===== config.mk =====
export PLATFORM = ihp-sg13g2
export DESIGN_NAME = axi4_burst_arbiter
export DESIGN_NICKNAME = d
export VERILOG_FILES = /design/src/rtl/axi_arb_pkg.sv /design/src/rtl/rr_pick.sv /design/src/rtl/axi4_burst_arbiter.sv
export SDC_FILE = /design/constraint.sdc
export NUM_CORES = 1
export LEC_CHECK = 0
export ABC_AREA = 1
export BUFFER_PORTS_ARGS = -buffer_cell sg13g2_buf_2
export CAP_MARGIN = 20
export CORE_ASPECT_RATIO = 0.9
export CORE_MARGIN = 24
export CORE_UTILIZATION = 25
export CTS_BUF_LIST = sg13g2_buf_8
export DETAILED_ROUTE_END_ITERATION = 16
export SYNTH_ARGS = -nofsm -noshare
export SYNTH_HDL_FRONTEND = slang
export SYNTH_SLANG_ARGS = --single-unit

===== constraint.sdc =====
create_clock -name clock -period 2.7 [get_ports clock]
set_clock_uncertainty 0.1 [all_clocks]
set_input_delay 0.405 -clock clock [delete_from_list [all_inputs] [get_ports clock]]
set_output_delay 0.405 -clock clock [all_outputs]
set_load 0.01 [all_outputs]

===== src/rtl/axi_arb_pkg.sv =====
// Shared types and helpers for the AXI4 burst arbiter and its round-robin picker.
package axi_arb_pkg;

  typedef enum logic [1:0] {
    IDLE = 2'd0,
    ADDR = 2'd1,
    DATA = 2'd2
  } arb_state_t;

  function automatic int clog2_min1(input int n);
    if (n <= 1) begin
      return 1;
    end else begin
      return $clog2(n);
    end
  endfunction

endpackage


===== src/rtl/rr_pick.sv =====
// Cyclic priority search: first set req bit at or after (ptr+1) mod NUM.
module rr_pick
  import axi_arb_pkg::*;
#(
  parameter int NUM   = 8,
  parameter int NSIZE = clog2_min1(NUM)
) (
  input  logic [NUM-1:0]   req,
  input  logic [NSIZE-1:0] ptr,
  output logic [NSIZE-1:0] idx,
  output logic             any
);

  localparam int SW = NSIZE + 1;

  logic [2*NUM-1:0] dbl_s;
  logic [NUM-1:0]   rot_s;
  logic [SW-1:0]    start_s;
  logic [SW-1:0]    sum_s;
  logic [NSIZE-1:0] wrap_s;

  // Rotate req so the search start lands on bit 0, then take the lowest set bit.
  always_comb begin
    start_s = (ptr >= NSIZE'(NUM - 1)) ? SW'(1'b0) : ({1'b0, ptr} + SW'(1'b1));
    dbl_s   = {req, req};
    rot_s   = NUM'(dbl_s >> start_s);
    idx     = '0;
    sum_s   = '0;
    wrap_s  = '0;
    // Walk from the highest offset down so the lowest offset is the final winner.
    for (int i = NUM - 1; i >= 0; i--) begin
      sum_s  = start_s + SW'(i);
      wrap_s = NSIZE'((sum_s >= SW'(NUM)) ? (sum_s - SW'(NUM)) : sum_s);
      idx    = rot_s[i] ? wrap_s : idx;
    end
    any = |req;
  end

endmodule


===== src/rtl/axi4_burst_arbiter.sv =====
// Burst-level arbiter for one AXI4 channel: holds a path from address handshake
// to burst completion, round-robin between requesters, with a grant timeout.
module axi4_burst_arbiter
  import axi_arb_pkg::*;
#(
  parameter int NUM     = 8,
  parameter int TIMEOUT = 4096,
  localparam int NSIZE  = clog2_min1(NUM),
  localparam int TW     = $clog2(TIMEOUT + 1)
) (
  input  logic             clock,
  input  logic             rst,
  input  logic [NUM-1:0]   req,
  input  logic             addr_hs,
  input  logic             done,
  output logic             grant_vld,
  output logic [NSIZE-1:0] grant_idx,
  output logic [NUM-1:0]   grant_oh,
  output logic             timeout_err,
  output logic [NSIZE-1:0] err_idx
);

  arb_state_t       state_r;
  logic             grant_vld_r;
  logic [NSIZE-1:0] grant_idx_r;
  logic [NUM-1:0]   grant_oh_r;
  logic             timeout_err_r;
  logic [NSIZE-1:0] err_idx_r;
  logic [TW-1:0]    cnt_r;
  logic [NSIZE-1:0] ptr_r;

  logic [NSIZE-1:0] pick_idx_s;
  logic             pick_any_s;
  logic [TW-1:0]    cnt_inc_s;
  logic             tmo_hit_s;
  logic             complete_s;
  logic             busy_s;
  logic             tmo_fire_s;
  logic [NSIZE-1:0] ptr_upd_s;

  function automatic logic [NUM-1:0] to_oh(input logic [NSIZE-1:0] i);
    return NUM'(1'b1) << i;
  endfunction

  rr_pick #(
    .NUM   (NUM),
    .NSIZE (NSIZE)
  ) u_pick (
    .req (req),
    .ptr (ptr_r),
    .idx (pick_idx_s),
    .any (pick_any_s)
  );

  // Timeout detection; a completing event in the same cycle always takes precedence.
  always_comb begin
    cnt_inc_s = (cnt_r == TW'(TIMEOUT)) ? cnt_r : (cnt_r + TW'(1'b1));
    tmo_hit_s = (cnt_r == TW'(TIMEOUT - 1));
    case (state_r)
      ADDR:    complete_s = addr_hs;
      DATA:    complete_s = done;
      default: complete_s = 1'b0;
    endcase
    busy_s     = (state_r != IDLE);
    tmo_fire_s = busy_s && tmo_hit_s && !complete_s;
    if (NUM == 1) begin
      ptr_upd_s = '0;
    end else begin
      ptr_upd_s = grant_idx_r;
    end
  end

  // Arbitration FSM with all outputs registered.
  always_ff @(posedge clock or posedge rst) begin
    if (rst) begin
      state_r       <= IDLE;
      grant_vld_r   <= 1'b0;
      grant_idx_r   <= '0;
      grant_oh_r    <= '0;
      timeout_err_r <= 1'b0;
      err_idx_r     <= '0;
      cnt_r         <= '0;
      ptr_r         <= NSIZE'(NUM - 1);
    end else begin
      timeout_err_r <= tmo_fire_s;
      if (tmo_fire_s) begin
        err_idx_r <= grant_idx_r;
      end
      if (busy_s) begin
        cnt_r <= cnt_inc_s;
      end
      case (state_r)
        IDLE: begin
          if (pick_any_s) begin
            state_r     <= ADDR;
            grant_vld_r <= 1'b1;
            grant_idx_r <= pick_idx_s;
            grant_oh_r  <= to_oh(pick_idx_s);
            cnt_r       <= '0;
          end
        end
        ADDR: begin
          if (addr_hs) begin
            state_r <= DATA;
          end else if (tmo_fire_s) begin
            state_r     <= IDLE;
            grant_vld_r <= 1'b0;
            grant_oh_r  <= '0;
            ptr_r       <= ptr_upd_s;
          end
        end
        DATA: begin
          if (done || tmo_fire_s) begin
            state_r     <= IDLE;
            grant_vld_r <= 1'b0;
            grant_oh_r  <= '0;
            ptr_r       <= ptr_upd_s;
          end
        end
        default: begin
          state_r     <= IDLE;
          grant_vld_r <= 1'b0;
          grant_oh_r  <= '0;
        end
      endcase
    end
  end

  assign grant_vld   = grant_vld_r;
  assign grant_idx   = grant_idx_r;
  assign grant_oh    = grant_oh_r;
  assign timeout_err = timeout_err_r;
  assign err_idx     = err_idx_r;

endmodule


Yosys cells after proc, flatten, opt, wreduce, memory -nomap -nowiden
Index checks and enable logic that the tools add are counted.
{ "totals": {"register_bits": 34, "latchBits": 0, "ram_bits": 0, "rom_bits": 0, "inputBits": 12, "n_memories": 0} }
{ "op_classes": {"add_sub_neg": 17, "mul": 0, "div": 0, "magnitude_cmp": 9, "eq_ne": 9, "n_shift": 2, "muxes": 41, "bitwise_logic": 0, "n_reduce_logical": 12} }
{ "op_table": {"columns": ["op", "count"], "rows": [
  ["$mux W3", 19],
  ["$mux W13", 4],
  ["$ge A4 B4 Y1 const B", 8],
  ["$mux W8", 4],
  ["$pmux W8 S3", 1],
  ["$sub A3 B1 Y3 const B", 8],
  ["$add A4 B3 Y4 const B", 4],
  ["$shr A16 B4 Y8", 1],
  ["$add A13 B1 Y13 const B", 1],
  ["$eq A13 B12 Y1 const B", 1],
  ["$eq A13 B13 Y1 const B", 1],
  ["$add A4 B2 Y4 const B", 2],
  ["$mux W2", 4],
  ["$ne A2 B2 Y1 const B", 4],
  ["$reduce_and A4 Y1", 2],
  ["$reduce_or A8 Y1", 1],
  ["$shl A1 B3 Y8 const A", 1],
  ["$pmux W2 S3", 1],
  ["$pmux W3 S2", 1],
  ["$add A3 B1 Y4 const B", 1],
  ["$add A4 B1 Y4 const B", 1],
  ["$mux W1", 4],
  ["$mux W4", 1],
  ["$reduce_bool A2 Y1", 2],
  ["other kinds (12)", 13]
]} }

Depth between registers and ports, before layout
Gate-level depths: netlist of the first run.
{ "depth": {"depth_word": 16, "ltp_mapped": 20, "mapped_depth_nobuf": 19} }

Modules after synthesis
Synthesis of the first run repeated with hierarchy kept, for this count alone.
{ "unflattened": {"cells_unflattened": 333, "area_unflattened_um2": 4145.8} }
{ "by_module_without_submodules": {"columns": ["module", "n_inst", "cells_each", "area_per_inst_um2", "seq_area_each_um2"], "rows": [
  ["axi4_burst_arbiter", 1, 186, 2901.2, 1665.6],
  ["rr_pick", 1, 147, 1244.7, 0.0]
]} }

Worst setup path before layout of the first run
No wires, ideal clock.
{ "synth_path": {"path_kind": "flip-flop to flip-flop", "start": "register state_r[1]", "end": "register grant_idx_r[2], in the netlist grant_idx[2]", "setup_ns": 0.119, "t_arrival_ns": 1.375, "setup_slack_ns": 1.107, "stages_incl_launch_ff": 15, "n_path_buf": 2, "period_less_slack_ns": 1.593, "cell_sequence": "dfrbpq_1 > nor2_2 > nor2_1 > nand2_2 > nor2_2 > nand4_1 > nor3_1 > nand3_1 > buf_4 > o21ai_1 > nand2_2 > inv_2 > nand2_2 > buf_4 > a21o_1"} }
{ "synth_between": {"elab_chain_len": 2} }
{ "synth_rtl": {"columns": ["element", "line_no", "source"], "rows": [
  ["start, declared", "axi4_burst_arbiter.sv:23", "arb_state_t state_r;"],
  ["start signal, assigned", "axi4_burst_arbiter.sv:76", "state_r <= IDLE;"],
  ["start signal, assigned", "axi4_burst_arbiter.sv:95", "state_r <= ADDR;"],
  ["start signal, assigned", "axi4_burst_arbiter.sv:104", "state_r <= DATA;"],
  ["$logic_not A2 Y1", "axi4_burst_arbiter.sv:92", "case (state_r)"],
  ["$reduce_and A2 Y1 (no line)", null, null],
  ["end signal, assigned", "axi4_burst_arbiter.sv:97", "grant_idx_r <= pick_idx_s;"],
  ["end, declared", "axi4_burst_arbiter.sv:25", "logic [NSIZE-1:0] grant_idx_r;"]
]} }
Every way passes these cells.
A chain may end at the register's enable or synchronous reset.

Final worst setup path of the first run
{ "layout_path": {"start": "register state_r[1]", "end": "register cnt_r[6]"} }
{ "layout_between": {"elab_chain_len": 4, "word_cells_on_any_way": 5} }
{ "layout_rtl": {"columns": ["element", "line_no", "source"], "rows": [
  ["$reduce_bool A2 Y1", "axi4_burst_arbiter.sv:64", "busy_s = (state_r != IDLE);"],
  ["$mux W13", "axi4_burst_arbiter.sv:89", "if (busy_s) begin"],
  ["$mux W13", "axi4_burst_arbiter.sv:94", "if (pick_any_s) begin"],
  ["$mux W13 *", "axi4_burst_arbiter.sv:92", null],
  ["end signal, assigned", "axi4_burst_arbiter.sv:90", "cnt_r <= cnt_inc_s;"],
  ["end, declared", "axi4_burst_arbiter.sv:29", "logic [TW-1:0] cnt_r;"]
]} }
Every way passes the cells marked *; elsewhere a longest branch is shown, timed or not.

==> impl_metrics.ini, run 1 <==
[status]
outcome = complete, no violations

[timing]
max_slew_margin = 0.891
max_freq_mhz = 482
drv_fanout = 0
hold_viol_final = 0
final.min_clock_period_ns = 2.08
holdWs_ns = 0.197
worst_slack_ns = 0.623
rsz0062_at_grt = false
maxSlewViolCount = 0
setup_violations = 0
min_period_over_period = 0.769
tightest_slew_ns = 0.273
setup_tns_ns = 0

[worst_setup_path]
cp.arrival_ns = 2.03
critPathKind = register to register
cp_top_family = simple AND/OR/NAND/NOR gates
endpoint_kind = register
crit_top_cell = nand2_2
worst_ep_required_time_ns = 2.65
start_kind = register
slowest_stage = nand3_1
critPathMaxFanout = 7
crit_buf_inv = 2
critical_path.max_stage_delay_ns = 0.27
cp_cell_sequence = nor2_2 -> nor2_1 -> nand2_2 -> nor2_2 -> nand4_1 -> nor3_1 -> nand3_1 -> o21ai_1 -> nand2_2 -> inv_2 -> nand2_2 -> buf_1 -> a21oi_1 -> nor2b_1

[clock_tree]
clockBufferDepth = 2
cts_tree = built
postCtsHoldBufs = 0
post_cts_resized = 0
ctsRootBufferMaster = buf_8
clkTransAtPathRegs_ns = 0.03
clk-insertion-delay-late_ns = 0.17
clock-sinks = 34
htree_levels = 3
cts_inserted_buffers = 9
cts_setup_buffers = 0

[logic_synthesis]
synth_area_sq_um = 3970
synthCells = 308
yosysSeqAreaShare = 0.419
avgSynthCellArea_sq_um = 12.9
syn-num-nets = 320
synth_cell_type_count = 25
ys_ff_latch = 34
ys.warnings.count = 1

[cells_and_area]
antenna_cells = 0
fillers = 1052
drive_above_1_share = 0.172
finalNetCount = 363
area_growth_pct = 12.0
final_util = 0.296

[die]
rows = 30
tap_cells = 0
initial_utilization = 0.264
die_width_microns = 181
core_sq_um = 15000
die_h_microns = 168
num_io_pins = 28
die_area_sq_um = 30300

[place]
dp_hpwl_microns = 6130
pre_cts_slack_ns = 0.636
gp_congestion = 0.479
io_buffers = 27

[detailed_routing]
routed_wl_microns = 7540
drc = 0
routed.top_layer = Metal4
via_per_inst = 5.64
route.metal3.wl_microns = 3160
drt_first_pass_iters = 4
metal4_wirelength_microns = 168
wl_per_cell_microns = 21.3
drtAntennaViolNets = 0
drt-initial-drc-count = 86
metal2_length_microns = 4210
routed-via-count = 2001

[job]
cap_violations = 0

[global_routing]
grt_pass1_vias = 2071
grt_start_max_net_pins = 9
grt_overflow_total = 0
antenna_found_initial = 0
grt_pass1_wl_microns = 12400
grt_use_total = 0.0352

[hold_path]
min_path_type = register to register
==> state kept, by name (all words and copies together) (netlist names) <==
register / cells
grant_vld: 1
ptr_r: 3
grant_oh: 8
err_idx: 3
state_r: 2
timeout_err: 1
grant_idx: 3
cnt_r: 13
==> cell families after synthesis <==
kind of cell	after synthesis	synth area share
AOI/OAI and AO/OA	46	0.112
xor gates and xnor gates	5	0.0183
buffers and inverters	48	0.0827
DFF	34	0.419
muxes	3	0.0137
and+or+nand+nor	172	0.354
==> worst reg2reg max path: stages, from the launching register on <==
cell and delay (ns):
dfrbpq_1 0.20, nor2_2 0.08, nor2_1 0.10, nand2_2 0.07, nor2_2 0.09, nand4_1 0.12
nor3_1 0.11, nand3_1 0.27, o21ai_1 0.14, nand2_2 0.12, inv_2 0.10, nand2_2 0.14
buf_1 0.17, a21oi_1 0.10, nor2b_1 0.04
==> final timing paths <==
check                      slack, ns          end  depth (start not counted)        start
max                             0.62     cnt_r[6]                         14   state_r[1]
max reg2reg                     0.62     cnt_r[6]                         14   state_r[1]
min                             0.20  grant_oh[5]                          2  grant_oh[5]
max in group asynchronous       1.52  grant_oh[5]                          4          rst
min reg2reg                     0.20  grant_oh[5]                          2  grant_oh[5]
min in group asynchronous       0.46     cnt_r[3]                          2          rst
==> routing by layer <==
| layer | vias to the layer above | GRT usage |
|---|---|---|
| Metal1 | 1095 | - |
| Metal2 | 869 | 0.0890 |
| Metal4 | 0 | 0 |
| Metal3 | 37 | 0.0555 |
| Metal5 | - | 0 |
==> per-stage QoR <==
step | cell area [sq um] | instances
after floorplan | 3970 | 308
after global placement | 4200 | 340
after detailed placement | 4200 | 340
after CTS | 4450 | 355
after global routing | 4450 | 355
final | 4450 | 355
==> cells in the final DEF (no fill, tap or decap), drive strengths merged, types with 4 or more instances in the layout <==
master  Yosys  final
nand2     113    113
inv        42     48
buf         6     47
dfrbpq     34     34
nor2       23     23
a21oi      21     21
o21ai      17     17
nand3      15     15
nor2b       8      8
nor3        6      6
a21o        5      5
nor4        4      4
==> layout make-up <==
class	count	area, sq um	share of cell area
clock inverter	6	32.7	0.00734
timing repair buffer	38	325	0.0730
clock buffer	9	212	0.0477
multi-input combinational	226	1980	0.445
sequential	34	1670	0.375
inverter	42	234	0.0526
==> synthesized netlist by cell type <==
master | instances | share of area
nor2b_2 | 2 | 0.0064
a21o_1 | 5 | 0.016
nor2_2 | 7 | 0.019
xor2_1 | 2 | 0.0073
inv_1 | 39 | 0.053
o21ai_1 | 17 | 0.039
nand2_1 | 101 | 0.18
nor2b_1 | 6 | 0.014
nand4_1 | 2 | 0.0055
dfrbpq_1 | 34 | 0.42
nor4_1 | 4 | 0.011
nor2_1 | 16 | 0.029
a21oi_1 | 20 | 0.046
buf_4 | 2 | 0.0073
buf_8 | 2 | 0.012
nand3_1 | 15 | 0.034
a22oi_1 | 3 | 0.0082
inv_2 | 3 | 0.0055
a21oi_2 | 1 | 0.0037
and3_1 | 1 | 0.0032
buf_2 | 2 | 0.0046
xnor2_1 | 3 | 0.011
nand2_2 | 12 | 0.033
mux2_1 | 3 | 0.014
nor3_1 | 6 | 0.014
Power of run 1 is left out: the tool's default activity adds up to more than one toggle a clock period on the data nets, which glitch-free logic cannot reach.
==> run 2, diff against run 1 <==
Clock period 2.7 ns to 1.85 ns, I/O delays scaled along.
==> impl_metrics.ini, run 2 (synthesis results as in run 1) <==
[detailed_routing]
metal2_length_microns = 4400
drt-initial-drc-count = 89
drt_first_pass_iters = 4
metal4_wirelength_microns = 141
via_per_inst = 5.59
routed_wl_microns = 7900
routed-via-count = 2140
wl_per_cell_microns = 20.6
drtAntennaViolNets = 0
drc = 0
route.metal3.wl_microns = 3370

[clock_tree]
htree_levels = 3
clock-sinks = 34
clk-insertion-delay-late_ns = 0.17
cts_inserted_buffers = 9
clkTransAtPathRegs_ns = 0.03
postCtsHoldBufs = 0
ctsRootBufferMaster = buf_8
clockBufferDepth = 2
cts_tree = built

[die]
initial_utilization = 0.264
die_h_microns = 168
tap_cells = 0
num_io_pins = 28
die_area_sq_um = 30300
die_width_microns = 181
rows = 30
core_sq_um = 15000

[cells_and_area]
finalNetCount = 391
area_growth_pct = 19.0
final_cell_mix = 96 x nand2_1, 44 x inv_1, 32 x dfrbpq_1, 32 x buf_1, 31 x buf_2
top_register = cnt_r
antenna_cells = 0
fillers = 1036
largest_reg_flops = 13
finalNonFillerCells = 383
drive_above_1_share = 0.206
layout_commonest_cell = nand2_1

[worst_setup_path]
cp_cell_sequence = xor2_1 -> buf_4 -> nand2_1 -> nand3_1 -> nand2_2 -> nor2_2 -> nand3_1 -> nand2_1 -> nand2_1 -> nand2_1 -> nand2_1 -> nand2_2 -> nand2_2 -> nor2_2 -> nand2_2 -> o21ai_1
slowest_stage = dfrbpq_2
cp.depth = 16
crit_top_cell = nand2_1
critPathKind = register to register
worst_ep_required_time_ns = 1.78
endpoint_kind = register
cp_top_family = simple AND/OR/NAND/NOR gates
cp.arrival_ns = 1.67
reg2regPathDepth = 16
start_kind = register
critical_path.max_stage_delay_ns = 0.23
critPathMaxFanout = 8
crit_buf_inv = 1

[hold_path]
min_path_type = register to register
worst_hold_path.num_cells = 2

[timing]
hold_viol_final = 0
rsz0062_at_grt = true
max_freq_mhz = 575
min_period_over_period = 0.939
tightest_slew_ns = 0.277
worst_slack_ns = 0.112
drv_fanout = 0
setup_violations = 0
setup_tns_ns = 0
maxSlewViolCount = 0
max_slew_margin = 0.890
final.min_clock_period_ns = 1.74

[place]
dp_hpwl_microns = 6250
dp.cells = 354
io_buffers = 27
pre_cts_slack_ns = 0.0678
gp_congestion = 0.483

[status]
outcome = complete, no violations

[job]
cap_violations = 0

[global_routing]
grt_pass1_vias = 2096
antenna_found_initial = 0
grt_start_max_net_pins = 9
grt_use_total = 0.0348
grt_overflow_total = 0
grt_pass1_wl_microns = 12300
==> run 2: what timing repair did <==
| item | CTS | global route |
|---|---|---|
| resized for setup | 0 | 18 |
| endpoints found under the setup margin | 0 | 20 |
| setup buffers | 0 | 14 |
==> run 2: final timing paths <==
path | startpoint | to | slack [ns]
max | ptr_r[0] | grant_oh[6] | 0.11
min | grant_oh[5] | grant_oh[5] | 0.19
max reg2reg | ptr_r[0] | grant_oh[6] | 0.11
min reg2reg | grant_oh[5] | grant_oh[5] | 0.19
max in group asynchronous | rst | ptr_r[2] | 0.86
min in group asynchronous | rst | cnt_r[4] | 0.38
==> run 2: layout make-up <==
type                    instances  area (sq um)  share of cell area
multi-input cells             226          2010               0.426
flip-flops and latches         34          1670               0.353
repair buffers                 66           557               0.118
inverters                      42           243              0.0514
clock buffers                   9           212              0.0449
clock inverters                 6          32.7             0.00691
==> run 2: tightest hold or removal path, cell delays in order (launching register included) <==
cell and delay [ns]:
dfrbpq_1 0.17, inv_1 0.03, o21ai_1 0.05
==> run 2: metal layers <==
metal	share of wire	global-route usage
Metal5	0	0
Metal4	0.018	0
Metal3	0.43	0.0568
Metal2	0.56	0.0858
==> run 2: stage by stage <==
step	utilization	instance area, sq um	hold slack (ns)
CTS	0.304	4560	0.200
detailed placement	0.287	4310	0.189
global placement	0.287	4310	0.188
global route	0.315	4730	0.212
floorplan	-	3970	0.185
finish	0.315	4730	0.195
Power of run 2 is left out for the same reason.
